## src/rtl/io_pkg.sv

```systemverilog
// Shared definitions for the I/O port responder: default widths and FSM state encoding.
package io_pkg;

   localparam int DATA_W_DEF   = 16;
   localparam int IN_DEPTH_DEF = 4;

   typedef enum logic [1:0] {
      IDLE,
      WAIT_IN,
      WAIT_OUT
   } state_t;

endpackage

```

## src/rtl/io_fifo.sv

```systemverilog
// Input buffer for the responder: power-of-two circular FIFO with occupancy counter.
module io_fifo
   import io_pkg::*;
#(
   parameter int DATA_W = DATA_W_DEF,
   parameter int DEPTH  = IN_DEPTH_DEF
) (
   input  logic                       clk,
   input  logic                       reset,
   input  logic                       push,
   input  logic                       pop,
   input  logic [DATA_W-1:0]          din,
   output logic [DATA_W-1:0]          dout,
   output logic                       full,
   output logic                       empty,
   output logic [$clog2(DEPTH):0]     count
);

   localparam int AW = $clog2(DEPTH);
   localparam int CW = AW + 1;

   logic [DATA_W-1:0] mem [DEPTH];
   logic [AW-1:0]     wr_ptr;
   logic [AW-1:0]     rd_ptr;

   // Storage carries no reset; only pointers and count define what is valid.
   always_ff @(posedge clk) begin
      if (push) begin
         mem[wr_ptr] <= din;
      end
   end

   always_ff @(posedge clk) begin
      if (!reset) begin
         wr_ptr <= '0;
         rd_ptr <= '0;
         count  <= '0;
      end else begin
         if (push) begin
            wr_ptr <= wr_ptr + 1'b1;
         end
         if (pop) begin
            rd_ptr <= rd_ptr + 1'b1;
         end
         case ({push, pop})
            2'b10:   count <= count + 1'b1;
            2'b01:   count <= count - 1'b1;
            default: count <= count;
         endcase
      end
   end

   assign dout  = mem[rd_ptr];
   assign full  = (count == CW'(DEPTH));
   assign empty = (count == '0);

endmodule

```

## src/rtl/io_port_responder.sv

```systemverilog
// Processor I/O port responder: stalls IN/OUT requests until the external channels can service them.
module io_port_responder
   import io_pkg::*;
#(
   parameter int DATA_W   = DATA_W_DEF,
   parameter int IN_DEPTH = IN_DEPTH_DEF
) (
   input  logic              clk,
   input  logic              reset,
   input  logic              io_en,
   input  logic              io_rd,
   input  logic              io_wr,
   input  logic [DATA_W-1:0] wdata,
   output logic [DATA_W-1:0] rdata,
   output logic              rd_valid,
   output logic              io_stall,
   input  logic              ext_in_valid,
   input  logic [DATA_W-1:0] ext_in_data,
   output logic              ext_in_ready,
   output logic              ext_out_valid,
   output logic [DATA_W-1:0] ext_out_data,
   input  logic              ext_out_ready
);

   localparam int CW = $clog2(IN_DEPTH) + 1;

   state_t            state;
   state_t            state_next;
   logic              pop;
   logic              push;
   logic              load_out;
   logic              stall_c;
   logic              in_full;
   logic              in_empty;
   logic              has_data;
   logic [CW-1:0]     in_count;
   logic [DATA_W-1:0] in_head;

   io_fifo #(
      .DATA_W (DATA_W),
      .DEPTH  (IN_DEPTH)
   ) u_fifo (
      .clk   (clk),
      .reset (reset),
      .push  (push),
      .pop   (pop),
      .din   (ext_in_data),
      .dout  (in_head),
      .full  (in_full),
      .empty (in_empty),
      .count (in_count)
   );

   assign has_data     = !in_empty && (in_count != '0);
   assign ext_in_ready = reset && (!in_full || pop);
   assign push         = ext_in_valid && ext_in_ready;
   assign io_stall     = reset && stall_c;

   always_ff @(posedge clk) begin
      if (!reset) begin
         state <= IDLE;
      end else begin
         state <= state_next;
      end
   end

   // IN takes priority over OUT; dropping io_en abandons any pending wait.
   always_comb begin
      state_next = state;
      pop        = 1'b0;
      load_out   = 1'b0;
      stall_c    = 1'b0;
      unique case (state)
         IDLE: begin
            if (io_en && io_rd) begin
               if (has_data) begin
                  pop = 1'b1;
               end else begin
                  stall_c    = 1'b1;
                  state_next = WAIT_IN;
               end
            end else if (io_en && io_wr) begin
               if (!ext_out_valid || ext_out_ready) begin
                  load_out = 1'b1;
               end else begin
                  stall_c    = 1'b1;
                  state_next = WAIT_OUT;
               end
            end
         end
         WAIT_IN: begin
            if (!io_en) begin
               state_next = IDLE;
            end else if (has_data) begin
               pop        = 1'b1;
               state_next = IDLE;
            end else begin
               stall_c = 1'b1;
            end
         end
         WAIT_OUT: begin
            if (!io_en) begin
               state_next = IDLE;
            end else if (ext_out_ready) begin
               load_out   = 1'b1;
               state_next = IDLE;
            end else begin
               stall_c = 1'b1;
            end
         end
         default: state_next = IDLE;
      endcase
   end

   always_ff @(posedge clk) begin
      if (!reset) begin
         rdata    <= '0;
         rd_valid <= 1'b0;
      end else begin
         rd_valid <= pop;
         if (pop) begin
            rdata <= in_head;
         end
      end
   end

   // A new OUT load wins over the handshake clearing valid in the same cycle.
   always_ff @(posedge clk) begin
      if (!reset) begin
         ext_out_valid <= 1'b0;
         ext_out_data  <= '0;
      end else if (load_out) begin
         ext_out_valid <= 1'b1;
         ext_out_data  <= wdata;
      end else if (ext_out_valid && ext_out_ready) begin
         ext_out_valid <= 1'b0;
      end
   end

endmodule

```

## config.mk

```make
export PLATFORM = asap7
export DESIGN_NAME = io_port_responder
export DESIGN_NICKNAME = d
export VERILOG_FILES = /design/src/rtl/io_pkg.sv /design/src/rtl/io_fifo.sv /design/src/rtl/io_port_responder.sv
export SDC_FILE = /design/constraint.sdc
export NUM_CORES = 1
export LEC_CHECK = 0
export ABC_CLOCK_PERIOD_IN_PS = 1481
export BUFFER_PORTS_ARGS = -buffer_cell BUFx3_ASAP7_75t_R
export CORE_MARGIN = 1
export CORE_UTILIZATION = 47
export CORNER = WC
export DETAILED_ROUTE_END_ITERATION = 16
export PLACE_DENSITY_LB_ADDON = 0.12
export SYNTH_ARGS = -nofsm -noshare
export SYNTH_HDL_FRONTEND = slang
export SYNTH_HIERARCHICAL = 1
export SYNTH_MINIMUM_KEEP_SIZE = 0
export SYNTH_SLANG_ARGS = --single-unit
export TNS_END_PERCENT = 20
```

## constraint.sdc

```tcl
# times in ps, capacitances in fF
create_clock -name clk -period 1481 [get_ports clk]
set_input_delay 148.1 -clock clk [delete_from_list [all_inputs] [get_ports clk]]
set_output_delay 148.1 -clock clk [all_outputs]
set_load 2 [all_outputs]
```

== Yosys cells after proc, flatten, opt, wreduce, memory -nomap -nowiden ==
Memory sizes are Yosys's and may differ from the RTL's. A register that Yosys moved wholly into a read port is not among the register bits.
Cells that the tools add are included.

* Equal/unequal tests: 10
* Bitwise gates (word level): 0
* Divide/modulo/power cells: 0
* Reduce and logical (&&, ||, !) cells: 19
* Muxes and demuxes: 32
* Multipliers: 0
* Order comparisons: 0
* Add/subtract/negate cells: 4
* Shifts and indexed selects: 0

{| class="wikitable"
|+ Operators by type and width
! kind !! number
|-
| $mux W1 || 19
|-
| $mux W2 || 8
|-
| $ne A3 B3 Y1 const B || 5
|-
| $logic_and A1 B1 Y1 || 7
|-
| $pmux W2 S3 || 1
|-
| $pmux W3 S2 || 1
|-
| $reduce_and A5 Y1 || 1
|-
| $add A2 B1 Y2 const B || 2
|-
| $eq A2 B1 Y1 const B || 2
|-
| $eq A2 B2 Y1 const B || 2
|-
| $logic_not A1 Y1 || 4
|-
| $pmux W1 S2 || 2
|-
| $reduce_bool A2 Y1 || 2
|-
| $add A3 B1 Y3 const B || 1
|-
| $eq A3 B3 Y1 const B || 1
|-
| $logic_not A3 Y1 || 1
|-
| $pmux W1 S3 || 1
|-
| $reduce_bool A3 Y1 || 1
|-
| $sub A3 B1 Y3 const B || 1
|-
| $logic_not A2 Y1 || 1
|-
| $logic_or A1 B1 Y1 || 2
|}

* Bits in latches: 0
* Register bits: 27
* Bits in writable memories: 64
* Memories kept: 1
* Word-level logic and storage cells: 73
* Input bits: 39
* Bits in read-only memories: 0
* Output and inout port bits: 36

{| class="wikitable"
|+ Memories
! name !! words !! width !! read ports !! clocked after memory_dff !! write ports !! line !! RTL
|-
| u_fifo.mem || 4 || 16 || 1 || 1 || 1 || io_fifo.sv:22 || <nowiki>logic [DATA_W-1:0] mem [DEPTH];</nowiki>
|}

== Longest topological paths before layout ==
Gate-level depths: netlist of run 1.

* Depth after elaboration: 11
* Depth in mapped cells: 13
* Mapped depth without buffers: 10

== Modules after synthesis ==
Netlist of run 1, hierarchy kept.

{| class="wikitable"
|+ Modules (own cells, without submodules)
! module !! area each (sq um) !! cells an instance !! times used !! sequential area each (sq um)
|-
| io_fifo || 48.551 || 374 || 1 || 21.287
|-
| io_port_responder || 25.602 || 208 || 1 || 10.498
|}

== Worst setup path after synthesis of run 1 ==
Ideal clock, no wire load.

* Kind: flip-flop to flip-flop
* From: reg u_fifo.count[1]
* To: mem u_fifo/mem[1][3] in the netlist's numbering
* Period minus slack after synthesis: 561.2 ps
* Data arrival time: 533.0 ps
* Path buffers: 4
* Library setup time: 28.1 ps
* Slack: 919.8 ps
* Stages on the path, launching flop included: 14
* Required time: 1452.9 ps
* Cell sequence: DFFHQNx1 -> INVx2 -> OR3x1 -> AND2x2 -> NAND2x2 -> INVx2 -> OA211x2 -> BUFx2 -> BUFx6f -> AND3x4 -> BUFx12f -> BUFx12f -> NOR2x1 -> AO21x2

* Word-level cells in the longest chain between the ends: 11
* Elaborated cells on any way between the ends: 15
* Classes of those cells: eq/ne: 1; mux: 6; reduce/logical: 8

{| class="wikitable"
|+ RTL lines
! element !! line !! RTL
|-
| from (decl) || io_fifo.sv:16 || <nowiki>output logic [$clog2(DEPTH):0] count</nowiki>
|-
| from (signal assigned) || io_fifo.sv:46 || <nowiki>2'b10: count <= count + 1'b1;</nowiki>
|-
| from (signal assigned) || io_fifo.sv:47 || <nowiki>2'b01: count <= count - 1'b1;</nowiki>
|-
| from (signal assigned) || io_fifo.sv:48 || <nowiki>default: count <= count;</nowiki>
|-
| $logic_not A3 Y1 || io_fifo.sv:55 || <nowiki>assign empty = (count == '0);</nowiki>
|-
| $logic_not A1 Y1 || io_port_responder.sv:54 || <nowiki>assign has_data = !in_empty && (in_count != '0);</nowiki>
|-
| $logic_and A1 B1 Y1 * || io_port_responder.sv:54 ||
|-
| $mux W1 * || io_port_responder.sv:76, io_port_responder.sv:94 ||
|-
| $mux W1 (on tied branches) || io_port_responder.sv:92, io_port_responder.sv:75 ||
|-
| $pmux W1 S2 * || io_port_responder.sv:73 || <nowiki>unique case (state)</nowiki>
|-
| named net pop || io_port_responder.sv:29 || <nowiki>logic pop;</nowiki>
|-
| $logic_or A1 B1 Y1 * || io_port_responder.sv:55 || <nowiki>assign ext_in_ready = reset && (!in_full || pop);</nowiki>
|-
| $logic_and A1 B1 Y1 * || io_port_responder.sv:55 ||
|-
| $logic_and A1 B1 Y1 * || io_port_responder.sv:56 || <nowiki>assign push = ext_in_valid && ext_in_ready;</nowiki>
|-
| named net push || io_port_responder.sv:30 || <nowiki>logic push;</nowiki>
|-
| $mux W1 * || io_fifo.sv:28 || <nowiki>if (push) begin</nowiki>
|-
| $mux W1 (implied by the code) * || io_fifo.sv:29 || <nowiki>mem[wr_ptr] <= din;</nowiki>
|-
| to (decl) || io_fifo.sv:22 ||
|}

The timed path passes the listed nets; every way through them passes the cells marked *.

== Worst setup path after layout of run 1 ==
* From: reg u_fifo.count[1]
* To: out ext_in_ready

* Word-level cells in the longest chain between the ends: 8
* Elaborated cells on any way between the ends: 12
* Classes of those cells: eq/ne: 1; mux: 4; reduce/logical: 7

{| class="wikitable"
|+ RTL lines
! element !! line !! RTL
|-
| $logic_not A3 Y1 || io_fifo.sv:55 ||
|-
| $logic_not A1 Y1 || io_port_responder.sv:54 ||
|-
| $logic_and A1 B1 Y1 * || io_port_responder.sv:54 ||
|-
| $mux W1 * || io_port_responder.sv:76, io_port_responder.sv:94 ||
|-
| $mux W1 (on tied branches) || io_port_responder.sv:92, io_port_responder.sv:75 ||
|-
| $pmux W1 S2 * || io_port_responder.sv:73 ||
|-
| named net pop || io_port_responder.sv:29 ||
|-
| $logic_or A1 B1 Y1 * || io_port_responder.sv:55 ||
|-
| $logic_and A1 B1 Y1 * || io_port_responder.sv:55 ||
|-
| to (decl) || io_port_responder.sv:19 || <nowiki>output logic ext_in_ready,</nowiki>
|}

Marks and branches as above.

==> results.cfg, run 1 <==
[global_route]
grt_first_pass_wirelength_um = 1970
grt_util_all_layers_pct = 7.22
overflow = 0
first_global_vias = 4122
grt_max_degree = 49

[flow_run]
max_cap_violations = 0

[setup_path]
critical-path-slowest-cell = DFFHQNx1_ASAP7_75t_R
cp_data_required_time_ps = 1333
cp_slowest_stage_delay_ps = 120
setup.worst_path.start_class = register
worstSetupEndpointType = primary output
reg2reg_slack_ps = 846
arrival_ps = 549
worstPathMaxFanout = 18
setup.worst_path.class = register to primary output
crit_chain = INVx2, OR3x1, AND2x2, NAND2x2, INVx2, OA21x2, BUFx3
critPathMostFrequentCell = INVx2_ASAP7_75t_R

[cts]
cts.htree.levels = 3
tritoncts.num_buffers = 9
cts_root_buf = BUFx4_ASAP7_75t_R
cts_repair_resize_count = 0
worst_skew_pair.late_latency_ps = 97
cts_sinks = 109
total_of_hold_buffers_inserted_after_clock_tree_synthesis = 0
cts_tree = done
cts.repair_timing.setup_buffer_count = 0
cts.reportedPaths.clkPinSlew_ps = 43
clock_tree.buffer_depth = 2

[logic_synthesis]
yosys_most_used_dff = DFFHQNx1_ASAP7_75t_R
synth_area_leaders = DFFHQNx1_ASAP7_75t_R 43%, AO21x1_ASAP7_75t_R 12%, NOR2x1_ASAP7_75t_R 9.6%
yosys.cell_types.count = 26
synthCells = 582
syn-num-nets = 621
synth_largest_type_area_fraction_pct = 42.9
synth_seq_cells = 109
synthMostInstantiatedCell = DFFHQNx1_ASAP7_75t_R
synth_seq_area_share_pct = 42.9
cell_taking_the_most_area_after_synthesis = DFFHQNx1_ASAP7_75t_R
synth.top_cells.by_count = 109 x DFFHQNx1_ASAP7_75t_R, 101 x AO21x1_ASAP7_75t_R, 81 x NOR2x1_ASAP7_75t_R, 66 x INVx1_ASAP7_75t_R, 51 x OA211x2_ASAP7_75t_R
synthesis.area_um2 = 74.2
postSynth.asyncResetShare_pct = 0
synthesis_warning_total = 33
postSynthAreaPerCell_um2 = 0.127

[timing]
max-slew-margin-rel_pct = 20.4
setup-tns-final_ps = 0
fin_crit_ps = 697
timing.final.max_slew_violations = 0
rsz0062_at_grt = no
maxClockFrequency_mhz = 1430
finalHoldWorstSlack_ps = 80.0
fin_crit_sh_pct = 47.1
timing.final.setup_violations = 0
timing_worst_slew_pin_value_ps = 255
final.setup_skew_ps = 6.17
final_hold_violations = 0

[drt]
totalWireLength_um = 1210
drc_errors = 0
avgRoutedWirePerCell_um = 1.74
drt-initial-drc-count = 95
post_drt_via_cell_ratio = 6.39
dr.pass1.iters = 3
vias = 4449
m3_wirelength_um = 531
final_antenna_net_count = 0
wl_m4_um = 96
detail_route.wirelength.m2_um = 552

[pwr]
leakage_nw = 1010
power-per-cell-area_nw_per_um2 = 2280
power_after_layout_mw = 0.178
ir_drop_uv = 574

[floorplan]
coreArea_um2 = 156
row_cnt = 46
starting_density_pct = 47.7
dieWidth_um = 14.6
die-height_um = 14.6
num_io_pins = 75
die_area_um2 = 212

[finish]
n_antenna_cell = 0
area_growth_pct = 5.03
utilization_pct = 50.1
number_of_nets_in_the_final_layout = 638
post_layout_nonfiller_instances = 696
share_of_post_route_cells_with_drive_strength_above_1_pct = 32.6
nFillCells = 821

[place]
numPortBuffers = 74
placedCellCount = 680
place_hpwl_um = 819
routabilityCongestion = 0.525

[worst_hold_path]
worst_hold_path_type = input pin to register

[outcome]
outcome = completed
==> registers in the layout, indices dropped and copies added (netlist names), named ones only <==
name and cells:
u_fifo/mem 64, ext_out_data 16, rdata 16, u_fifo/count 3, state 2, u_fifo/rd_ptr 2, u_fifo/wr_ptr 2, ext_out_valid 1
rd_valid 1
==> cells by family (layout without fill, tap and decap cells) <==
family	after synthesis	after routing	synth area share (%)
buf+inv	150	172	15.2
simple gates	146	146	18.3
compound gates	173	173	22.8
xor+xnor	4	4	0.865
flops	109	109	42.9
==> layer usage <==
metal | global-route usage [%] | part of all wire, % | vias to the layer above
M6 | 0 | 0 | 0
M1 | - | - | 1901
M4 | 2.57 | 7.9 | 31
M2 | 17.7 | 46 | 2334
M7 | 0 | 0 | -
M5 | 2.09 | 2.3 | 0
M3 | 13.0 | 44 | 183
==> placed cells by master, fill, tap and decap left out <==
master and count:
INVx2_ASAP7_75t_R 15, BUFx4f_ASAP7_75t_R 3, DFFHQNx1_ASAP7_75t_R 108, AO21x1_ASAP7_75t_R 101
OR3x1_ASAP7_75t_R 19, NOR3x1_ASAP7_75t_R 1, OA21x2_ASAP7_75t_R 7, BUFx10_ASAP7_75t_R 3
AND3x4_ASAP7_75t_R 4, INVx1_ASAP7_75t_R 66, OA211x2_ASAP7_75t_R 51, BUFx3_ASAP7_75t_R 74
BUFx4_ASAP7_75t_R 9, OR4x1_ASAP7_75t_R 2, OAI21x1_ASAP7_75t_R 1, DFFHQNx3_ASAP7_75t_R 1
AND2x2_ASAP7_75t_R 7, INVx3_ASAP7_75t_R 1, AND4x1_ASAP7_75t_R 2, NOR2x2_ASAP7_75t_R 1
XNOR2x2_ASAP7_75t_R 4, NAND2x2_ASAP7_75t_R 1, NAND2x1_ASAP7_75t_R 18, AND3x1_ASAP7_75t_R 8
NOR2x1_ASAP7_75t_R 81, AO21x2_ASAP7_75t_R 13, BUFx2_ASAP7_75t_R 1, AND4x2_ASAP7_75t_R 2
==> final timing paths <==
check                    from                to  cells past startpoint
max reg2reg   u_fifo/count[1]  u_fifo/mem[2][8]                      9
min            ext_in_data[7]  u_fifo/mem[2][7]                      2
min reg2reg  u_fifo/rd_ptr[1]          register                      2
max           u_fifo/count[1]      ext_in_ready                      7
==> where the power goes <==
part / switching (mW) / leakage [nW] / internal [mW]
Clock: 0.0209 / 34.3 / 0.0183
Sequential: 0.00937 / 321 / 0.0894
Combinational: 0.0146 / 658 / 0.0239
==> stage by stage <==
stage | instance area [um2] | worst slack (ps)
2_1_floorplan | 74.2 | 920
3_3_place_gp | 75.9 | 839
3_5_place_dp | 75.9 | 830
4_1_cts | 77.9 | 779
5_1_grt | 77.9 | 756
6_report | 77.9 | 784
==> critical path, delay by kind of cell (launching register included) <==
| kind | cells | cell delay, ps |
|---|---|---|
| buf+inv | 3 | 93 |
| compound gates | 1 | 45 |
| flops | 1 | 120 |
| simple gates | 3 | 188 |
==> layout make-up <==
| class | count | area [um2] | share of cell area [%] |
|---|---|---|---|
| repair buffers | 75 | 6.55 | 8.41 |
| well taps | 92 | 2.68 | 3.44 |
| flip-flops and latches | 109 | 31.8 | 40.8 |
| clock inverters | 1 | 0.0729 | 0.0936 |
| inverters | 81 | 3.76 | 4.83 |
| multi-input cells | 323 | 31.1 | 40.0 |
| clock buffers | 15 | 1.88 | 2.41 |
Power figures use the tool's default switching activity.
==> run 2: changes to the inputs <==
--- a/config.mk
+++ b/config.mk
@@ -5,7 +5,8 @@
 export SDC_FILE = /design/constraint.sdc
 export NUM_CORES = 1
 export LEC_CHECK = 0
-export ABC_CLOCK_PERIOD_IN_PS = 1481
+export ABC_AREA = 1
+export ABC_CLOCK_PERIOD_IN_PS = 565
 export BUFFER_PORTS_ARGS = -buffer_cell BUFx3_ASAP7_75t_R
 export CORE_MARGIN = 1
 export CORE_UTILIZATION = 47
==> constraint.sdc (replaced) <==
# times in ps, capacitances in fF
create_clock -name clk -period 565 [get_ports clk]
set_input_delay 56.5 -clock clk [delete_from_list [all_inputs] [get_ports clk]]
set_output_delay 56.5 -clock clk [all_outputs]
set_load 2 [all_outputs]
==> run 2 against run 1 <==
Against the previous run:
- synthesized cell count is 0.17% higher
- critical path depth is 1 higher
- hold slack worse by 72 ps
- non-clock buffer count is 61 higher
- largest power group unchanged
- highest routed layer unchanged
==> results.cfg, run 2 <==
[logic_synthesis]
synth_seq_cells = 109
syn-num-nets = 622
synth_area_leaders = DFFHQNx1_ASAP7_75t_R 42%, AO21x1_ASAP7_75t_R 15%, NOR2x1_ASAP7_75t_R 6.8%
synth.top_cells.by_count = 128 x AO21x1_ASAP7_75t_R, 109 x DFFHQNx1_ASAP7_75t_R, 60 x INVx1_ASAP7_75t_R, 59 x NOR2x1_ASAP7_75t_R, 50 x NAND2x1_ASAP7_75t_R
synthCells = 583
cell_taking_the_most_area_after_synthesis = DFFHQNx1_ASAP7_75t_R
postSynth.asyncResetShare_pct = 0
synthMostInstantiatedCell = AO21x1_ASAP7_75t_R
synth_seq_area_share_pct = 41.9
synthesis.area_um2 = 75.9
synth_largest_type_area_fraction_pct = 41.9
postSynthAreaPerCell_um2 = 0.130
yosys.cell_types.count = 26
synthesis_warning_total = 33
yosys_most_used_dff = DFFHQNx1_ASAP7_75t_R

[pwr]
switching_share_pct = 27.1
p_switching_mw = 0.134
ir_drop_uv = 1650
power-per-cell-area_nw_per_um2 = 5550
share_comb_of_total_power_pct = 25.0
internal_power_mw = 0.359
leakage_nw = 1160
seq_power_share_pct = 51.5
clock_power_share_pct = 23.5

[finish]
final_cell_mix = 128 x AO21x1_ASAP7_75t_R, 109 x DFFHQNx1_ASAP7_75t_R, 76 x BUFx3_ASAP7_75t_R
utilization_pct = 56.7
share_of_post_route_cells_with_drive_strength_above_1_pct = 32.0
mostFrequentLayoutCell = AO21x1_ASAP7_75t_R
area_growth_pct = 17.3
reg.largest.list = u_fifo/mem: 64 flops, ext_out_data: 16 flops, rdata: 16 flops
largest_register = u_fifo/mem
n_antenna_cell = 0
layout.cell_area.non_filler_um2 = 89.0
number_of_nets_in_the_final_layout = 734
largest_register_ffs = 64

[cts]
worst_skew_pair.late_latency_ps = 99
cts_tree = done
cts_root_buf = BUFx4_ASAP7_75t_R
clock_tree.buffer_depth = 2
cts.reportedPaths.clkPinSlew_ps = 45
cts_sinks = 109
cts.htree.levels = 3
tritoncts.num_buffers = 9

[timing]
rsz0062_at_grt = no
timing.final.setup_violations = 0
timing.final.max_slew_violations = 0
final_hold_violations = 0
setup-tns-final_ps = 0
fin_crit_ps = 532
final.setup_skew_ps = 8.20
timing_worst_slew_pin_value_ps = 243
maxClockFrequency_mhz = 1880
fin_crit_sh_pct = 94.2
setup_ws_ps = 32.9
max-slew-margin-rel_pct = 23.9

[drt]
dr.pass1.iters = 3
totalWireLength_um = 1300
post_drt_via_cell_ratio = 6.21
final_antenna_net_count = 0
drc_errors = 0
avgRoutedWirePerCell_um = 1.64
vias = 4922
drt-initial-drc-count = 71

[setup_path]
worstSetupEndpointType = primary output
setup.worst_path.start_class = register
arrival_ps = 476
worstPathMaxFanout = 13
cp_data_required_time_ps = 508
setup.worst_path.class = register to primary output

[floorplan]
row_cnt = 46
die_area_um2 = 216
num_io_pins = 75
dieWidth_um = 14.7
die-height_um = 14.7
coreArea_um2 = 157
starting_density_pct = 48.4

[place]
worst_setup_slack_after_placement_ps = 40.6
routabilityCongestion = 0.531
place_hpwl_um = 904
numPortBuffers = 74
postPlaceCellArea_um2 = 83.3

[global_route]
grt_first_pass_wirelength_um = 2090
grt_max_degree = 36
overflow = 0
first_global_vias = 4561
grt_util_all_layers_pct = 7.49

[outcome]
outcome = completed

[worst_hold_path]
worst_hold_path_type = input pin to register

[flow_run]
max_cap_violations = 0
[run 2: changes by cell type after synthesis, moves of 10 or more]
cell / previous run / this run
AO21x2_ASAP7_75t_R: 13 / 0
AO21x1_ASAP7_75t_R: 101 / 128
BUFx6f_ASAP7_75t_R: 19 / 9
NOR2x2_ASAP7_75t_R: 1 / 17
OAI21x1_ASAP7_75t_R: 1 / 22
AND2x4_ASAP7_75t_R: 0 / 15
NAND3x1_ASAP7_75t_R: 0 / 17
NAND2x1_ASAP7_75t_R: 18 / 50
OA21x2_ASAP7_75t_R: 7 / 19
BUFx2_ASAP7_75t_R: 27 / 16
NOR2x1_ASAP7_75t_R: 81 / 59
AOI21x1_ASAP7_75t_R: 0 / 24
OR3x1_ASAP7_75t_R: 19 / 1
OA211x2_ASAP7_75t_R: 51 / 0
[run 2: worst max-delay path, cell delays in order, from the launching register on]
cell and delay [ps]:
DFFHQNx1_ASAP7_75t_R 104, NAND2x2_ASAP7_75t_R 44, NOR2x1_ASAP7_75t_R 26, AOI21x1_ASAP7_75t_R 47
BUFx10_ASAP7_75t_R 54, NOR2x1_ASAP7_75t_R 23, NOR2x1_ASAP7_75t_R 20, AOI21x1_ASAP7_75t_R 18
BUFx3_ASAP7_75t_R 40
[run 2: cell type report]
| type | count | area, um2 |
|---|---|---|
| Clock buffer | 14 | 2.08 |
| Clock inverter | 2 | 0.190 |
| Fill cell | 842 | 67.9 |
| Inverter | 69 | 3.16 |
| Multi-Input combinational cell | 370 | 37.6 |
| Sequential cell | 109 | 31.8 |
| Tap cell | 92 | 2.68 |
| Timing Repair Buffer | 136 | 11.5 |
[run 2: cells by family (layout without fill, tap and decap cells)]
kind of cell	Yosys count	after routing	share of synthesized area, %
AOI/OAI and AO/OA	195	195	24.8
buffers and inverters	104	221	8.63
DFF	109	109	41.9
and+or+nand+nor	175	175	24.7
[run 2: metal layers]
metal | wire length [um] | share of wire, % | GRT usage [%] | vias up
M7 | 0 | 0 | 0 | -
M6 | 0 | 0 | 0 | 0
M5 | 43 | 3.3 | 2.73 | 0
M4 | 78 | 6.0 | 1.95 | 45
M3 | 592 | 46 | 14.1 | 164
M2 | 583 | 45 | 17.9 | 2620
M1 | - | - | - | 2093
[run 2: path summary, 6_finish.rpt]
path                                      start                to  slack (ps)  cells past startpoint
worst max register to register  u_fifo/count[0]  u_fifo/mem[3][5]          42                     10
worst max-delay path            u_fifo/count[0]          io_stall          33                      8
worst min register to register         rdata[3]          rdata[3]          97                      2
worst min-delay path                   wdata[1]   ext_out_data[1]           7                      4
[run 2: metrics by stage]
step	power, mW	hold WS (ps)	cells
after global placement	0.378	97.0	731
final	0.494	7.48	792
after floorplan	0.360	69.2	583
after CTS	0.492	0.137	764
after global routing	0.510	0.685	792
after detailed placement	0.379	97.1	731
[run 2: timing repair]
action                                 CTS  global route
resized for setup                        4             0
setup buffers                            0            13
hold buffers                            17            14
setup endpoints to repair                1             1
endpoints found under the hold margin   65            14
gates cloned                             0             1
[run 2: power by group through the flow]
stage / combinational (mW) / sequential (mW) / clock, mW
4_1_cts: 0.120 / 0.254 / 0.118
3_3_place_gp: 0.116 / 0.262 / 0
6_report: 0.124 / 0.254 / 0.116
5_1_grt: 0.130 / 0.256 / 0.124
2_1_floorplan: 0.100 / 0.260 / 0
3_5_place_dp: 0.117 / 0.262 / 0
==> run 3: changes to the inputs <==
--- a/config.mk
+++ b/config.mk
@@ -13,6 +13,7 @@
 export CORNER = WC
 export DETAILED_ROUTE_END_ITERATION = 16
 export PLACE_DENSITY_LB_ADDON = 0.12
+export RECOVER_POWER = 50
 export SYNTH_ARGS = -nofsm -noshare
 export SYNTH_HDL_FRONTEND = slang
 export SYNTH_HIERARCHICAL = 1
==> run 3 against run 2 <==
Against the previous run:
- flip-flop and latch count stayed put
- register-to-register slack worse by 9 ps
- critical path type is now register to register
- setup slack worse by 0.34 ps
- critical path depth is 3 higher
==> results.cfg, run 3 (same netlist as run 2, synthesis figures left out) <==
[outcome]
outcome = completed

[finish]
n_antenna_cell = 0
multi_input_comb_area_um2 = 37.6
nFillCells = 859
largest_register_ffs = 64
layout.cell_area.non_filler_um2 = 88.5
final_cell_mix = 128 x AO21x1_ASAP7_75t_R, 109 x DFFHQNx1_ASAP7_75t_R, 88 x BUFx2_ASAP7_75t_R
share_of_post_route_cells_with_drive_strength_above_1_pct = 31.7
sequential_cell_area_um2 = 31.8
reg.largest.list = u_fifo/mem: 64 flops, ext_out_data: 16 flops, rdata: 16 flops
mostFrequentLayoutCell = AO21x1_ASAP7_75t_R
number_of_nets_in_the_final_layout = 734
largest_register = u_fifo/mem
area_growth_pct = 16.6

[cts]
cts.reportedPaths.clkPinSlew_ps = 45
cts_tree = done
worst_skew_pair.late_latency_ps = 99
clock_tree.buffer_depth = 2
cts.htree.levels = 3
tritoncts.num_buffers = 9
cts_root_buf = BUFx4_ASAP7_75t_R
cts_sinks = 109

[timing]
setup-tns-final_ps = 0
fin_crit_ps = 532
rsz0062_at_grt = no
fin_crit_sh_pct = 94.2
maxClockFrequency_mhz = 1880
timing.final.max_slew_violations = 0
finalHoldWorstSlack_ps = 7.71
timing_worst_slew_pin_value_ps = 256
setup_ws_ps = 32.6
max-slew-margin-rel_pct = 20.1
timing.final.setup_violations = 0
final_hold_violations = 0
final.setup_skew_ps = 8.14

[drt]
post_drt_via_cell_ratio = 6.22
drt-initial-drc-count = 76
final_antenna_net_count = 0
avgRoutedWirePerCell_um = 1.64
drc_errors = 0
dr.pass1.iters = 3
vias = 4926
totalWireLength_um = 1300

[setup_path]
worst_case_reg_to_reg_path_depth = 11
setup.worst_path.class = register to register
critical-path-top-delay-family = buffers and inverters
setup.worst_path.start_class = register
critPathLaunch = u_fifo/count[0]
worstSetupEndpointType = register
cp_data_required_time_ps = 642
critical-path-slowest-cell = DFFHQNx1_ASAP7_75t_R
worstPathMaxFanout = 12
worstSetupPathDepth = 11
arrival_ps = 609
critPathCapture = u_fifo/mem[1][6]
crit_chain = INVx1, INVx1, AOI21x1, NAND3x2, AOI21x1, BUFx2, NAND2x1, NOR2x2, BUFx5, NOR2x1, AO21x1
reg2reg_slack_ps = 33
cp_slowest_stage_delay_ps = 99
count_of_buffering_cells_on_the_critical_path_with_inverters_included = 4
worstReg2RegStart = u_fifo/count[0]
critical_path.reg2reg.endpoint = u_fifo/mem[1][6]

[place]
place_hpwl_um = 904
numPortBuffers = 74
postPlaceCellArea_um2 = 83.3
routabilityCongestion = 0.531
worst_setup_slack_after_placement_ps = 40.6

[global_route]
grt_first_pass_wirelength_um = 2090
first_global_vias = 4561
overflow = 0
grt_util_all_layers_pct = 7.49
grt_max_degree = 36

[floorplan]
coreArea_um2 = 157
dieWidth_um = 14.7
num_io_pins = 75
row_cnt = 46
die-height_um = 14.7
starting_density_pct = 48.4
die_area_um2 = 216

[pwr]
ir_drop_uv = 1660
power-per-cell-area_nw_per_um2 = 5570
power_after_layout_mw = 0.493
leakage_nw = 1120

[worst_hold_path]
timing.hold.worst_path_depth = 4
worst_hold_path_type = input pin to register

[flow_run]
max_cap_violations = 0
-- run 3: cell count changes in the layout (fill, tap and decap cells not counted) --
| cell | delta |
|---|---|
| NAND2x2_ASAP7_75t_R | -1 |
| BUFx2_ASAP7_75t_R | +35 |
| BUFx3_ASAP7_75t_R | -35 |
| INVx2_ASAP7_75t_R | -1 |
| INVx1_ASAP7_75t_R | +1 |
| NAND2x1_ASAP7_75t_R | +1 |
-- run 3: cell type report --
class	count	area share, %
Tap cell	92	3.03
Clock buffer	14	2.36
Multi-Input combinational cell	370	42.5
Inverter	69	3.56
Sequential cell	109	35.9
Timing Repair Buffer	136	12.4
Clock inverter	2	0.214
-- run 3: per-stage QoR --
stage	utilization (%)	cells
after global routing	56.4	792
final	56.4	792
after detailed placement	53.1	731
after CTS	55.4	764
after global placement	53.1	731
after floorplan	-	583
-- run 3: what timing repair did --
action                     CTS  global route
setup endpoints to repair    1             1
gates resized for setup      4             0
setup buffers                0            13
pin swaps                    0             0
hold endpoints to repair    65            14
cloned                       0             1
hold buffers                17            14
-- run 3: per-layer routing --
metal  routed length (um)  part of all wire, %  GRT usage [%]  vias up
M6                      0                    0              0        0
M4                     81                  6.2           1.95       45
M2                    580                   45           17.9     2623
M7                      0                    0              0        -
M3                    593                   46           14.1      165
M1                      -                    -              -     2093
M5                     41                  3.2           2.73        0
-- run 3: how the worst min path moves through the flow --
stage / from / slack, ps / endpoint
2_1_floorplan: ext_in_data[12] / 69 / u_fifo/mem[3][12]
3_3_place_gp: u_fifo/mem[2][7] / 97 / u_fifo/mem[2][7]
3_5_place_dp: u_fifo/mem[2][9] / 97 / u_fifo/mem[2][9]
4_1_cts: wdata[11] / 0.1 / ext_out_data[11]
5_1_grt: wdata[9] / 0.7 / ext_out_data[9]
6_report: wdata[1] / 8 / ext_out_data[1]
-- run 3: where the power goes --
group | switching [mW] | internal, mW | total (mW)
combinational | 0.0552 | 0.0666 | 0.123
sequential | 0.0205 | 0.233 | 0.254
clock | 0.0580 | 0.0580 | 0.116
total | 0.134 | 0.358 | 0.493
-- run 3: worst min-delay path, cell delays in order --
cell and delay (ps):
BUFx3_ASAP7_75t_R 21, INVx1_ASAP7_75t_R 10, AND2x2_ASAP7_75t_R 30, NOR2x2_ASAP7_75t_R 14
